===== src/rtl/interleave_pkg.sv =====
// ============================================================================
// interleave_pkg : shared types and constants for the interleaver frame scheduler
// Rev 1.0
// ============================================================================
`default_nettype none

package interleave_pkg;

    localparam int N_DEF          = 7;
    localparam int SYMBOL_NUM_DEF = 5;
    localparam int FRAME_W        = N_DEF * SYMBOL_NUM_DEF;

    typedef enum logic [1:0] {
        IDLE    = 2'd0,
        FIRE    = 2'd1,
        CAPTURE = 2'd2,
        DRAIN   = 2'd3
    } state_t;

    // Counter width able to index 0..depth-1, never narrower than one bit.
    function automatic int cnt_width(input int depth);
        return (depth > 1) ? $clog2(depth) : 1;
    endfunction

endpackage

`default_nettype wire


===== src/rtl/symbol_packer.sv =====
// ============================================================================
// symbol_packer : accepts codewords over a valid/ready handshake and packs
//                 symbol_num of them into one frame buffer.
// Rev 1.0
// ============================================================================
`default_nettype none

module symbol_packer
    import interleave_pkg::*;
#(
    parameter int n          = N_DEF,
    parameter int symbol_num = SYMBOL_NUM_DEF
) (
    input  logic                      clk,
    input  logic                      rst,
    input  logic                      flush,
    input  logic                      sym_valid,
    output logic                      sym_ready,
    input  logic [n-1:0]              sym_data,
    input  logic                      take,
    output logic [n*symbol_num-1:0]   asm_buf,
    output logic                      asm_full
);

    localparam int                   SYM_CNT_W = cnt_width(symbol_num);
    localparam logic [SYM_CNT_W-1:0] LAST_SYM  = SYM_CNT_W'(symbol_num - 1);

    logic [SYM_CNT_W-1:0] sym_cnt;
    logic                 hs;

    assign sym_ready = !asm_full;
    assign hs        = sym_valid && sym_ready;

    always_ff @(posedge clk or negedge rst) begin
        if (!rst) begin
            sym_cnt  <= '0;
            asm_full <= 1'b0;
            asm_buf  <= '0;
        end else begin
            if (take) begin
                asm_full <= 1'b0;
            end
            // Flush wins over a simultaneous handshake; a full buffer ignores it.
            if (flush && !asm_full) begin
                sym_cnt <= '0;
            end else if (hs) begin
                asm_buf[int'(sym_cnt)*n +: n] <= sym_data;
                if (sym_cnt == LAST_SYM) begin
                    sym_cnt  <= '0;
                    asm_full <= 1'b1;
                end else begin
                    sym_cnt <= sym_cnt + 1'b1;
                end
            end
        end
    end

endmodule

`default_nettype wire


===== src/rtl/interleave_sched.sv =====
// ============================================================================
// interleave_sched : double-buffered frame scheduler around the block
//                    interleaver; fires it once per frame and serialises result.
// Rev 1.0
// ============================================================================
`default_nettype none

module interleave_sched
    import interleave_pkg::*;
#(
    parameter int n          = N_DEF,
    parameter int symbol_num = SYMBOL_NUM_DEF,
    parameter int CNT_W      = 16
) (
    input  logic                      clk,
    input  logic                      rst,
    input  logic                      flush,
    input  logic                      sym_valid,
    output logic                      sym_ready,
    input  logic [n-1:0]              sym_data,
    output logic                      il_en,
    output logic [n*symbol_num-1:0]   il_data_o,
    input  logic                      il_eno,
    input  logic [n*symbol_num-1:0]   il_data_i,
    output logic                      bit_valid,
    input  logic                      bit_ready,
    output logic                      bit_data,
    output logic                      frame_start,
    output logic                      frame_done,
    output logic [CNT_W-1:0]          frame_cnt,
    output logic                      err
);

    localparam int                   FW        = n * symbol_num;
    localparam int                   BIT_CNT_W = cnt_width(FW);
    localparam logic [BIT_CNT_W-1:0] LAST_BIT  = BIT_CNT_W'(FW - 1);

    state_t               state;
    state_t               state_nxt;
    logic [FW-1:0]        asm_buf;
    logic                 asm_full;
    logic                 take;
    logic [FW-1:0]        out_buf;
    logic [BIT_CNT_W-1:0] bit_cnt;

    symbol_packer #(
        .n          (n),
        .symbol_num (symbol_num)
    ) u_packer (
        .clk       (clk),
        .rst       (rst),
        .flush     (flush),
        .sym_valid (sym_valid),
        .sym_ready (sym_ready),
        .sym_data  (sym_data),
        .take      (take),
        .asm_buf   (asm_buf),
        .asm_full  (asm_full)
    );

    always_comb begin
        state_nxt   = state;
        take        = 1'b0;
        il_en       = 1'b0;
        bit_valid   = 1'b0;
        bit_data    = 1'b0;
        frame_start = 1'b0;
        frame_done  = 1'b0;
        case (state)
            IDLE: begin
                if (asm_full) begin
                    take      = 1'b1;
                    state_nxt = FIRE;
                end
            end
            FIRE: begin
                il_en     = 1'b1;
                state_nxt = CAPTURE;
            end
            CAPTURE: begin
                state_nxt = DRAIN;
            end
            DRAIN: begin
                bit_valid   = 1'b1;
                bit_data    = out_buf[0];
                frame_start = (bit_cnt == '0);
                if (bit_ready && (bit_cnt == LAST_BIT)) begin
                    frame_done = 1'b1;
                    state_nxt  = IDLE;
                end
            end
            default: state_nxt = IDLE;
        endcase
    end

    always_ff @(posedge clk or negedge rst) begin
        if (!rst) begin
            state <= IDLE;
        end else begin
            state <= state_nxt;
        end
    end

    always_ff @(posedge clk or negedge rst) begin
        if (!rst) begin
            il_data_o <= '0;
            out_buf   <= '0;
            bit_cnt   <= '0;
            frame_cnt <= '0;
            err       <= 1'b0;
        end else begin
            if (take) begin
                il_data_o <= asm_buf;
            end
            // The interleaver registered our frame at the end of FIRE.
            if (state == CAPTURE) begin
                out_buf <= il_data_i;
                bit_cnt <= '0;
                if (!il_eno) begin
                    err <= 1'b1;
                end
            end else if ((state == DRAIN) && bit_ready) begin
                out_buf <= out_buf >> 1;
                bit_cnt <= bit_cnt + 1'b1;
            end
            if (frame_done) begin
                frame_cnt <= frame_cnt + 1'b1;
            end
        end
    end

endmodule

`default_nettype wire


===== config.mk =====
export PLATFORM = asap7
export DESIGN_NAME = interleave_sched
export DESIGN_NICKNAME = d
export VERILOG_FILES = /design/src/rtl/interleave_pkg.sv /design/src/rtl/symbol_packer.sv /design/src/rtl/interleave_sched.sv
export SDC_FILE = /design/constraint.sdc
export NUM_CORES = 1
export LEC_CHECK = 0
export BUFFER_PORTS_ARGS = -buffer_cell BUFx2_ASAP7_75t_R
export CORE_MARGIN = 2.5
export CORE_UTILIZATION = 52
export CORNER = BC
export DETAILED_ROUTE_END_ITERATION = 16
export PLACE_DENSITY = 0.78
export SLEW_MARGIN = 10
export SYNTH_ARGS = -nofsm -noshare
export SYNTH_HDL_FRONTEND = slang
export SYNTH_SLANG_ARGS = --single-unit
export TNS_END_PERCENT = 5

===== constraint.sdc =====
# times in ps, capacitances in fF
create_clock -name clk -period 170 [get_ports clk]
set_clock_uncertainty 5 [all_clocks]
set_input_delay 34 -clock clk [delete_from_list [all_inputs] [get_ports clk]]
set_output_delay 34 -clock clk [all_outputs]
set_load 2 [all_outputs]

; After elaboration in Yosys (flattened, before gate mapping)
; Index checks and enable logic that the tools add are counted.
; W data, S select, Z words.
[totals]
word_cells = 60
regBits = 134
in_bits = 48
[classes]
eq_ne = 7
n_shift = 2
mux = 23
n_mul = 1
reduce_logical = 12
n_addsub = 4
bitwise = 2
[op_table]
columns = op, n
row1 = $mux W35, 2
row2 = $bwmux W35, 1
row3 = $shift A7 B33 Y35 const A, 1
row4 = $shiftx A7 B33 Y35, 1
row5 = $neg A32 Y33, 1
row6 = $add A16 B1 Y16 const B, 1
row7 = $mux W1, 12
row8 = $mux W6, 2
row9 = $mux W3, 3
row10 = $pmux W2 S4, 1
row11 = $add A6 B1 Y6 const B, 1
row12 = $eq A6 B6 Y1 const B, 1
row13 = $logic_not A6 Y1, 1
row14 = $mul A3 B3 Y6 const B, 1
row15 = $reduce_and A2 Y1, 3
row16 = $eq A2 B2 Y1 const B, 2
row17 = $logic_and A1 B1 Y1, 4
row18 = $mux W2, 2
row19 = $reduce_bool A2 Y1, 2
row20 = $add A3 B1 Y3 const B, 1
row21 = $eq A3 B3 Y1 const B, 1
row22 = $eq A2 B1 Y1 const B, 1
row23 = $logic_not A2 Y1, 1
row24 = $ne A2 B1 Y1 const B, 1
row25 = other kinds (3), 4

; Logic depth before layout (Yosys ltp)
; Gate-level depths: netlist of the first run.
[depth]
depth_word = 6
mapped_depth = 7
mapped_depth_nobuf = 4

; Cells and area by module
; A second synthesis of the first run with hierarchy kept.
[unflattened]
cells_unflattened = 616
hier_area_um2 = 94.785
[modules_own_cells]
columns = module, cells_each, instances, area_per_inst_um2
row1 = interleave_sched, 433, 1, 67.812
row2 = symbol_packer, 183, 1, 26.973

; Least setup slack after synthesis of the first run
; OpenSTA, ideal clock, no wires.
[synth_timing]
kind = reg-to-reg
start = register u_packer.asm_full
end = register u_packer.asm_buf[18]
n_path_buf = 3
slack_ps = -25.8
synth_period_minus_slack_ps = 195.8
required_ps = 150.4
setup_ps = 14.6
t_arrival_ps = 176.1
path_stages_with_launch = 8
cell_sequence = DFFASRHQNx1 -> BUFx3 -> NAND2x1 -> OR5x1 -> BUFx2 -> BUFx3 -> NAND2x1 -> OA21x2
[synth_via]
elab_chain_len = 4
word_cells_on_any_way = 5
classes_between = 1 x bitwise / 4 x reduce/logical
[synth_lines]
columns = element, line_no
row1 = from (decl), symbol_packer.sv:22  ; output logic asm_full
row2 = from (signal assigned), symbol_packer.sv:37  ; asm_full <= 1'b0;
row3 = from (signal assigned), symbol_packer.sv:41  ; asm_full <= 1'b0;
row4 = from (signal assigned), symbol_packer.sv:50  ; asm_full <= 1'b1;
row5 = $logic_not A1 Y1 *, "symbol_packer.sv:31, symbol_packer.sv:44"
row6 = $logic_and A1 B1 Y1, symbol_packer.sv:44  ; if (flush && !asm_full) begin
row7 = $not A1 Y1 (no line), -
row8 = $reduce_and A2 Y1 (no line) *, -
row9 = "to (signal, indexed assignment)", symbol_packer.sv:47  ; asm_buf[int'(sym_cnt)*n +: n] <= sym_data;
row10 = to (decl), symbol_packer.sv:21  ; output logic [n*symbol_num-1:0] asm_buf,
; Mark *: on every way between the ends. The rest lies on a longest branch, timed or not.
; A chain may end at the register's enable or synchronous reset.

; Final worst setup path of the first run
[layout_timing]
start = register bit_cnt[4]
end = output frame_start
[layout_via]
elab_chain_len = 2
[layout_lines]
columns = element, line_no
row1 = from (decl), interleave_sched.sv:44  ; logic [BIT_CNT_W-1:0] bit_cnt;
row2 = from (signal assigned), interleave_sched.sv:124  ; bit_cnt <= bit_cnt + 1'b1;
row3 = $logic_not A6 Y1, interleave_sched.sv:86  ; frame_start = (bit_cnt == '0);
row4 = $mux W1, interleave_sched.sv:69  ; case (state)
row5 = to (decl), interleave_sched.sv:28  ; output logic frame_start,
; Every way passes these cells.

==> impl_results.rst, run 1 <==
.. list-table::
   :header-rows: 1

   * - Metric
     - Value
   * - Final routed wirelength across all metal layers
     - 2.084 mm
   * - Via count of the first global-routing pass
     - 6606
   * - Element type at the critical path end
     - output port
   * - Simple-gate share of the synthesized area
     - 0.1492
   * - Most frequent cells in the layout
     - DFFASRHQNx1 (134), TIEHIx1 (134), BUFx3 (112), BUFx2 (110), NAND2x1 (91)
   * - Syn Inst Count
     - 602
   * - Post-route antenna net violation count
     - 0
   * - Number of nets at the end of the flow
     - 1020
   * - Worst slew margin relative to its limit
     - 0.8247
   * - Std cell rows
     - 48
   * - Proportion of synthesized chip area in sequential cells
     - 0.5433
   * - TritonCTS Buffers
     - 17
   * - Via density per instance
     - 6.398
   * - Placeable Area
     - 172.9 um^2
   * - Required time worst endpoint
     - 131 ps
   * - Total power divided by cell area
     - 25010 nW/um^2
   * - Detailed placer's ending HPWL
     - 1.505 mm
   * - Die H
     - 18.41 um
   * - Fraction of final layout cells with drive strength greater than 1
     - 0.4467
   * - Antenna diode count
     - 0
   * - Share of the cycle needed by the critical path after routing
     - 1.311
   * - Xor/xnor cell area share of the yosys netlist
     - 0.02682
   * - Final Hold Violating Endpoints
     - 0
   * - Synthesized-area fraction occupied by adder cells
     - 0
   * - Worst Hold Slack
     - 3.488 ps
   * - Minimum setup slack in the final design
     - -52.94 ps
   * - Maximum number of pins on one net before global-route repair
     - 32
   * - Insertion delay of the later-clocked pin in the worst-skew pair
     - 62 ps
   * - Run status
     - finished, violations left
   * - Area added between synthesis and finish
     - 38.03%
   * - Distinct cell type count after synthesis
     - 33
   * - Violations in the final reports
     - negative setup slack
   * - Type of the most critical hold path
     - in2reg
   * - Count of pins over their slew limit
     - 0
   * - TritonCTS Sinks
     - 134
   * - Combined area of all synthesized cells
     - 93.50 um^2
   * - Clock H-tree levels
     - 4
   * - Setup repair after global routing missed its margin
     - true
   * - Compound-cell area share of the yosys netlist
     - 0.2074
   * - Min Tclk post-route
     - 222.9 ps
   * - CTS clk-pin slew, worst paths
     - 12 ps
   * - Cell area reported after detailed placement
     - 114.4 um^2
   * - Num ports
     - 106
   * - Kind of critical path
     - reg2out
   * - First-pass GRT wire length
     - 3.347 mm
   * - Leading area contributor after synthesis
     - DFFASRHQNx1
   * - Weighted congestion at the end of routability-driven global placement
     - 0.5679
   * - Initial Utilization
     - 0.5409
   * - Number of filler cells placed in the layout
     - 835
   * - Peak Freq
     - 4.486 GHz
   * - Number of DRC violations after detailed routing
     - 0
   * - Vias post-DR
     - 6916
   * - Multi-input combinational cell area
     - 36.41 um^2
   * - Leading post-synthesis cells by cell area
     - DFFASRHQNx1 (54%), OA21x2 (9.6%), NAND2x1 (8.8%)
   * - Flop and latch count out of synthesis
     - 134
   * - CP Launch Type
     - flip-flop
   * - Leak pwr
     - 79.77 nW
   * - Number of detailed-route iterations in the first pass
     - 4
   * - Main combinational cell family by area after synthesis
     - compound AO/OA/AOI/OAI gates
   * - Peak fanout along the critical path
     - 2
   * - M3 wire length
     - 1.047 mm
   * - Pre-CTS setup slack
     - -12.66 ps
   * - Synthesis warning total
     - 1
   * - Routed wire per std cell
     - 1.928 um
   * - GRT overflow
     - 0
   * - Post-Synthesis Mean Instance Area
     - 0.1553 um^2
   * - Buffers from clock root to sink, at most
     - 2
   * - Area of all sequential standard cells
     - 50.80 um^2
   * - Clock tree from TritonCTS
     - built
   * - Max-capacitance violation count
     - 0
   * - All-layer global routing usage
     - 0.07461
   * - Worst-margin pin slew
     - 56.10 ps
   * - Ys async rst share
     - 1.000
   * - Peak VDD IR
     - 9.052 mV
   * - Overall power after layout
     - 0.003227 W
   * - Die X
     - 18.41 um
   * - Count of routing violations after the opening detailed-route iteration
     - 228
   * - Design Area, Final
     - 129.1 um^2
   * - M4 Wirelength
     - 227 um
   * - Area enclosed by the die boundary
     - 338.9 um^2
   * - Clock root buffer
     - BUFx4
   * - Number of I/O port buffers
     - 105
   * - Share of Yosys cell area claimed by the top area cell type
     - 0.5433
   * - Final setup violation count
     - 123
   * - M2 WL
     - 726 um
   * - Data arrival time of the worst path
     - 184 ps
   * - Most used DFF post-synth
     - DFFASRHQNx1
-- cell families after synthesis --
logic type / after synthesis
simple gates: 149
flops: 134
buf+inv: 124
compound gates: 179
xor+xnor: 15
other cells: 1
-- cell type report --
cell class                 count  share of cell area
multi-input combinational    343              0.2821
tap                           96             0.02169
clock inverter                 7            0.004858
inverter                      84             0.03039
sequential                   134              0.3936
tie                          134             0.04541
timing repair buffer         258              0.1836
clock buffer                  25             0.03841
-- sequential cells by signal, summed over array words and instances (netlist names) --
signal and count:
il_data_o 35, out_buf 35, u_packer.asm_buf 35, frame_cnt 16, bit_cnt 6, u_packer.sym_cnt 3
state 2, err 1, u_packer.asm_full 1
-- worst max-delay path: stages, from the launching register on --
cell         delay [ps]
DFFASRHQNx1          43
AND4x2               29
BUFx6f               13
AND4x1               21
BUFx3                15
-- per-layer routing --
layer | GRT usage | share of wire | vias to the layer above
M1 | - | - | 2592
M2 | 0.1605 | 0.35 | 3783
M3 | 0.1514 | 0.50 | 465
M4 | 0.02872 | 0.11 | 76
M5 | 0.02375 | 0.039 | 0
M6 | 0 | 0 | 0
M7 | 0 | 0 | -
-- path summary, 6_finish.rpt --
kind / startpoint / end / slack (ps) / cells past startpoint
setup / recovery: bit_cnt[4] / frame_start / -53 / 4
hold / removal: sym_data[5] / u_packer.asm_buf[33] / 3 / 3
setup reg to reg: bit_cnt[4] / frame_cnt[10] / -18 / 5
hold reg to reg: out_buf[31] / out_buf[31] / 33 / 1
max in group asynchronous: rst / u_packer.asm_full / 119 / 4
min in group asynchronous: rst / il_data_o[25] / 8 / 4
-- synthesized netlist by cell type, drive strengths merged (4+ instances only) --
| library cell | instances |
|---|---|
| OAI21 | 4 |
| AND3 | 5 |
| NAND2 | 94 |
| NOR2 | 9 |
| DFFASRHQN | 134 |
| AND2 | 6 |
| BUF | 40 |
| XNOR2 | 14 |
| OR4 | 12 |
| OA21 | 88 |
| AND4 | 8 |
| OAI22 | 17 |
| AO21 | 26 |
| OR5 | 9 |
| INV | 84 |
| AOI21 | 20 |
| OA211 | 20 |
-- timing repair --
item,CTS,global route
pin swaps,13,15
endpoints found under the setup margin,128,180
hold buffers,60,2
gates cloned,0,0
setup buffers,14,6
gates resized for setup,62,54
endpoints found under the hold margin,167,4
-- stage by stage --
stage / setup TNS [ps] / instances / utilization
after global placement: -258.7 / 968 / 0.6616
after global routing: -1887 / 1081 / 0.7466
after floorplan: -1270 / 735 / -
after CTS: -1028 / 1074 / 0.7360
final: -1287 / 1081 / 0.7466
after detailed placement: -392.8 / 968 / 0.6616
-- power breakdown --
| part | switching, W | total [W] | internal, W |
|---|---|---|---|
| registers | 0.000112 | 0.00123 | 0.00112 |
| clock network | 0.000496 | 0.00133 | 0.000836 |
| logic | 0.000302 | 0.000667 | 0.000365 |
| total | 0.000910 | 0.00323 | 0.00232 |
(Power assumes the default switching activity.)
==> run 2, diff against run 1 <==
CORE_UTILIZATION = 58   (was 52)
PLACE_DENSITY = 0.82   (was 0.78)
clock period = 235 ps   (was 170 ps; I/O delays follow)
==> impl_results.rst, run 2 (synthesis results as in run 1) <==
.. list-table::
   :header-rows: 1

   * - Metric
     - Value
   * - Element type at the critical path end
     - output port
   * - Placed cells
     - 918
   * - Post-route antenna net violation count
     - 0
   * - Power dissipated by switching net loads
     - 0.0006435 W
   * - CP Launch Type
     - flip-flop
   * - Worst-path cell with the longest stage delay
     - DFFASRHQNx1
   * - Share of power burned in combinational logic
     - 0.188
   * - Part of the total power dissipated in the clock network
     - 0.409
   * - Num ports
     - 106
   * - Data arrival time of the worst path
     - 183 ps
   * - Weighted congestion at the end of routability-driven global placement
     - 0.5717
   * - M3 wire length
     - 993 um
   * - M2 WL
     - 622 um
   * - Final Hold Violating Endpoints
     - 0
   * - Number of nets at the end of the flow
     - 922
   * - Capture instance of the worst register-to-register path
     - out_buf[25]
   * - Peak Freq
     - 4.248 GHz
   * - Largest registers
     - il_data_o x35, out_buf x35, u_packer.asm_buf x35
   * - Via count of the first global-routing pass
     - 6099
   * - Antenna diode count
     - 0
   * - Fraction of power spent switching nets
     - 0.2913
   * - Area enclosed by the die boundary
     - 313.1 um^2
   * - All-layer global routing usage
     - 0.07550
   * - CTS clk-pin slew, worst paths
     - 12 ps
   * - Maximum number of pins on one net before global-route repair
     - 39
   * - Vias post-DR
     - 6606
   * - Cell area reported after detailed placement
     - 109.3 um^2
   * - Internal portion of total power
     - 0.001566 W
   * - Area added between synthesis and finish
     - 25.26%
   * - Final std cells w/o fill
     - 979
   * - Required time worst endpoint
     - 183 ps
   * - Worst-margin pin slew
     - 94.46 ps
   * - TritonCTS Buffers
     - 17
   * - Number of detailed-route iterations in the first pass
     - 4
   * - Via density per instance
     - 6.748
   * - Buffers from clock root to sink, at most
     - 2
   * - Reg-to-reg startpoint
     - state[0]
   * - Delay contributed by the slowest stage of the critical path
     - 42 ps
   * - Number of DRC violations after detailed routing
     - 0
   * - Max-capacitance violation count
     - 0
   * - Clock H-tree levels
     - 4
   * - Violations in the final reports
     - negative setup slack
   * - Worst reg-to-reg path cell count
     - 6
   * - Sequential fraction of design power
     - 0.403
   * - Die H
     - 17.70 um
   * - Final routed wirelength across all metal layers
     - 1.956 mm
   * - Design Area, Final
     - 117.1 um^2
   * - Clock root buffer
     - BUFx4
   * - Placeable Area
     - 156.9 um^2
   * - Hold Path Sink
     - u_packer.asm_buf[4]
   * - Die X
     - 17.70 um
   * - Setup slack, reg-to-reg
     - 16 ps
   * - Detailed placer's ending HPWL
     - 1.433 mm
   * - Initial Utilization
     - 0.5958
   * - Clock tree from TritonCTS
     - built
   * - Leak pwr
     - 64.94 nW
   * - Worst slew margin relative to its limit
     - 0.7048
   * - Insertion delay of the later-clocked pin in the worst-skew pair
     - 62 ps
   * - Minimum setup slack in the final design
     - -0.3838 ps
   * - Peak fanout along the critical path
     - 4
   * - Top cell family by delay on the critical path
     - buffers and inverters
   * - TritonCTS Sinks
     - 134
   * - Count of pins over their slew limit
     - 0
   * - Routed wire per std cell
     - 1.998 um
   * - Fraction of final layout cells with drive strength greater than 1
     - 0.3641
   * - Kind of critical path
     - reg2out
   * - M4 Wirelength
     - 250 um
   * - Cell Chain, Critical Path
     - BUFx3, NOR2x2, BUFx3, AND4x1, BUFx3
   * - Run status
     - finished, violations left
   * - Pre-CTS setup slack
     - 24.64 ps
   * - Peak VDD IR
     - 6.224 mV
   * - Total power divided by cell area
     - 18870 nW/um^2
   * - Number of I/O port buffers
     - 105
   * - Final setup violation count
     - 1
   * - Setup repair after global routing missed its margin
     - true
   * - Min Tclk post-route
     - 235.4 ps
   * - Most frequent cells in the layout
     - DFFASRHQNx1 (134), TIEHIx1 (134), BUFx2 (115), NAND2x1 (94), OA21x2 (88)
   * - Buffers plus inverters on the worst setup path
     - 3
   * - Count of routing violations after the opening detailed-route iteration
     - 337
   * - Most prevalent standard cell on the critical path
     - BUFx3
   * - Hold path cells
     - 2
   * - Origin of the worst min-delay path
     - sym_data[4]
   * - First-pass GRT wire length
     - 3.121 mm
   * - Type of the most critical hold path
     - in2reg
   * - GRT overflow
     - 0
   * - Share of the cycle needed by the critical path after routing
     - 1.002
   * - Std cell rows
     - 46
==> run 2: cell types whose count changed in the layout (fill, tap and decap cells not counted), moves of 3 or more <==
cell / previous run / this run
NAND2x2: 3 / 0
INVx2: 12 / 0
INVx1: 70 / 84
BUFx2: 110 / 115
INVx4: 3 / 0
BUFx12f: 5 / 0
BUFx12: 5 / 2
BUFx6f: 31 / 8
BUFx3: 112 / 35
NAND2x1: 91 / 94
==> run 2: power by group through the flow <==
stage	Combinational [W]	Sequential, W	Clock [W]
floorplan	0.000295	0.000899	0
global placement	0.000376	0.000905	0
detailed placement	0.000386	0.000907	0
CTS	0.000408	0.000890	0.000910
global route	0.000434	0.000896	0.000940
finish	0.000415	0.000891	0.000904
==> run 2: worst reg2reg max path, delay by kind of cell, from the launching register on <==
family / cells / stage delay, ps
AOI/OAI and AO/OA: 1 / 21
buffers and inverters: 3 / 83
DFF: 1 / 42
and+or+nand+nor: 2 / 52
==> run 2: layout make-up <==
cell class	instances	area (um^2)
fill	739	39.82
sequential	134	50.80
inverter	84	3.674
clock inverter	9	0.7727
multi-input combinational	343	35.94
tie	134	5.861
timing repair buffer	160	12.96
clock buffer	23	4.432
tap	92	2.683
==> run 2: metal layers <==
metal | global-route usage | vias to the layer above | part of all wire
M4 | 0.03123 | 92 | 0.13
M7 | 0 | - | 0
M5 | 0.02731 | 2 | 0.046
M3 | 0.1527 | 501 | 0.51
M1 | - | 2395 | -
M2 | 0.1577 | 3616 | 0.32
M6 | 0 | 0 | 0
==> run 2: worst max-delay path by stage <==
stage | startpoint | depth (start not counted) | end
final | state[0] | 5 | frame_start
after global routing | state[0] | 5 | frame_start
after CTS | state[0] | 5 | frame_start
after detailed placement | bit_cnt[2] | 3 | frame_done
after global placement | bit_cnt[2] | 3 | frame_done
after floorplan | u_packer.asm_full | 7 | u_packer.asm_buf[18]
==> run 2: metrics by stage <==
stage / hold WS [ps] / setup TNS, ps / utilization / power (W)
floorplan: 25.10 / 0 / - / 0.001195
global route: 0.3233 / -22.04 / 0.7463 / 0.002270
detailed placement: 33.26 / 0 / 0.6964 / 0.001293
CTS: 0.05285 / -4.179 / 0.7401 / 0.002208
global placement: 31.78 / 0 / 0.6964 / 0.001281
finish: 3.430 / -0.3838 / 0.7463 / 0.002210
==> run 2: what timing repair did <==
action | 4_1_cts | 5_1_grt
pin swaps | 2 | 0
gates resized for setup | 5 | 4
endpoints found under the setup margin | 4 | 5
hold buffers | 11 | 2
setup buffers | 8 | 7
endpoints found under the hold margin | 36 | 2
gates cloned | 0 | 1
==> run 3, diff against run 2 <==
CTS_CLUSTER_SIZE = 28   (was not set)
MAX_ROUTING_LAYER = M5   (was not set)
==> impl_results.rst, run 3 (synthesis results as in run 1) <==
.. list-table::
   :header-rows: 1

   * - Metric
     - Value
   * - Data arrival time of the worst path
     - 189 ps
   * - Weighted congestion at the end of routability-driven global placement
     - 0.6390
   * - Buffers plus inverters on the worst setup path
     - 2
   * - Maximum number of pins on one net before global-route repair
     - 39
   * - TritonCTS Buffers
     - 17
   * - Leak pwr
     - 64.42 nW
   * - Initial Utilization
     - 0.5958
   * - Total power divided by cell area
     - 19370 nW/um^2
   * - Final Hold Violating Endpoints
     - 0
   * - Peak Freq
     - 4.155 GHz
   * - Setup repair after global routing missed its margin
     - true
   * - Via count of the first global-routing pass
     - 6050
   * - Worst-path cell with the longest stage delay
     - DFFASRHQNx1
   * - Die X
     - 17.70 um
   * - Fraction of final layout cells with drive strength greater than 1
     - 0.3572
   * - Detailed placer's ending HPWL
     - 1.432 mm
   * - Peak VDD IR
     - 6.690 mV
   * - Area enclosed by the die boundary
     - 313.1 um^2
   * - Type of the most critical hold path
     - in2reg
   * - Required time worst endpoint
     - 183 ps
   * - Cell Chain, Critical Path
     - BUFx6f, AND2x2, BUFx2
   * - Area of all sequential standard cells
     - 50.80 um^2
   * - Vias post-DR
     - 6479
   * - Minimum setup slack in the final design
     - -5.669 ps
   * - Final setup violation count
     - 3
   * - All-layer global routing usage
     - 0.09747
   * - CP Launch Type
     - flip-flop
   * - Largest registers
     - il_data_o x35, out_buf x35, u_packer.asm_buf x35
   * - Worst slew margin relative to its limit
     - 0.7069
   * - Number of nets at the end of the flow
     - 914
   * - M4 Wirelength
     - 227 um
   * - Placeable Area
     - 156.9 um^2
   * - Number of DRC violations after detailed routing
     - 0
   * - Delay contributed by the slowest stage of the critical path
     - 47 ps
   * - Die H
     - 17.70 um
   * - Clock root buffer
     - BUFx4
   * - M3 wire length
     - 972 um
   * - First-pass GRT wire length
     - 3.101 mm
   * - Clock tree from TritonCTS
     - built
   * - Std cell rows
     - 46
   * - Run status
     - finished, violations left
   * - Num ports
     - 106
   * - Min Tclk post-route
     - 240.7 ps
   * - Worst Hold Slack
     - 3.489 ps
   * - Multi-input combinational cell area
     - 35.88 um^2
   * - Top cell family by delay on the critical path
     - flip-flops
   * - Element type at the critical path end
     - output port
   * - Worst-margin pin slew
     - 93.79 ps
   * - Area added between synthesis and finish
     - 24.86%
   * - Peak fanout along the critical path
     - 29
   * - Total negative slack for setup checks
     - -13.15 ps
   * - Number of filler cells placed in the layout
     - 746
   * - Share of the cycle needed by the critical path after routing
     - 1.024
   * - Routed wire per std cell
     - 1.965 um
   * - Count of pins over their slew limit
     - 0
   * - CTS clk-pin slew, worst paths
     - 11 ps
   * - Post-route antenna net violation count
     - 0
   * - Count of routing violations after the opening detailed-route iteration
     - 229
   * - Antenna diode count
     - 0
   * - Via density per instance
     - 6.673
   * - Number of I/O port buffers
     - 105
   * - Final routed wirelength across all metal layers
     - 1.908 mm
   * - Most frequent cells in the layout
     - DFFASRHQNx1 (134), TIEHIx1 (134), BUFx2 (117), NAND2x1 (94), OA21x2 (88)
   * - GRT overflow
     - 0
   * - Pre-CTS setup slack
     - 22.65 ps
   * - TritonCTS Sinks
     - 134
   * - Clock H-tree levels
     - 4
   * - Violations in the final reports
     - negative setup slack
   * - Number of detailed-route iterations in the first pass
     - 4
   * - Kind of critical path
     - reg2out
   * - Buffers from clock root to sink, at most
     - 2
   * - Insertion delay of the later-clocked pin in the worst-skew pair
     - 61 ps
   * - M2 WL
     - 625 um
   * - Max-capacitance violation count
     - 0
==> run 3: cell types whose count changed in the layout (fill, tap and decap cells not counted), sizes merged <==
cell / delta
INV: -5
BUF: -3
==> run 3: what timing repair did <==
action                                  CTS  global route
pin swaps                                 2             1
gates resized for setup                   5             2
setup buffers                             8             0
endpoints found under the setup margin    4             5
endpoints found under the hold margin    26            15
hold buffers                              7             6
==> run 3: final cells by class <==
cell class                      instances  area share
Tap cell                               92     0.02298
Multi-Input combinational cell        343      0.3074
Sequential cell                       134      0.4351
Inverter                               84     0.03147
Clock buffer                           28     0.04521
Clock inverter                          4    0.002748
Tie cell                              134     0.05021
Timing Repair Buffer                  152      0.1049
==> run 3: path summary, 6_finish.rpt <==
path | slack (ps) | end | cells after the start | from
setup / recovery | -6 | il_en | 3 | state[1]
hold / removal | 3 | u_packer.asm_buf[3] | 2 | sym_data[3]
setup reg to reg | 14 | out_buf[28] | 6 | state[0]
hold reg to reg | 34 | err | 1 | err
max in group asynchronous | 147 | frame_cnt[14] | 4 | rst
min in group asynchronous | 10 | frame_cnt[9] | 3 | rst
==> run 3: power breakdown <==
part	internal [W]	switching, W	leakage, nW
Combinational	0.000213	0.000198	43.7
Clock	0.000625	0.000335	5.16
Sequential	0.000808	0.0000823	15.6
==> run 3: stage by stage <==
step	std cells	area, um^2	util	power (W)
after floorplan	735	99.32	-	0.001195
after global placement	918	109.4	0.6968	0.001282
after detailed placement	918	109.4	0.6968	0.001293
after CTS	965	116.3	0.7408	0.002265
after global routing	971	116.7	0.7439	0.002327
final	971	116.7	0.7439	0.002262
==> run 3: metal layers <==
layer	vias up	track usage	share of wire
M4	82	0.03221	0.12
M6	0	-	0
M7	-	-	0
M3	471	0.1504	0.51
M2	3549	0.1590	0.33
M5	0	0.02364	0.044
M1	2377	-	-
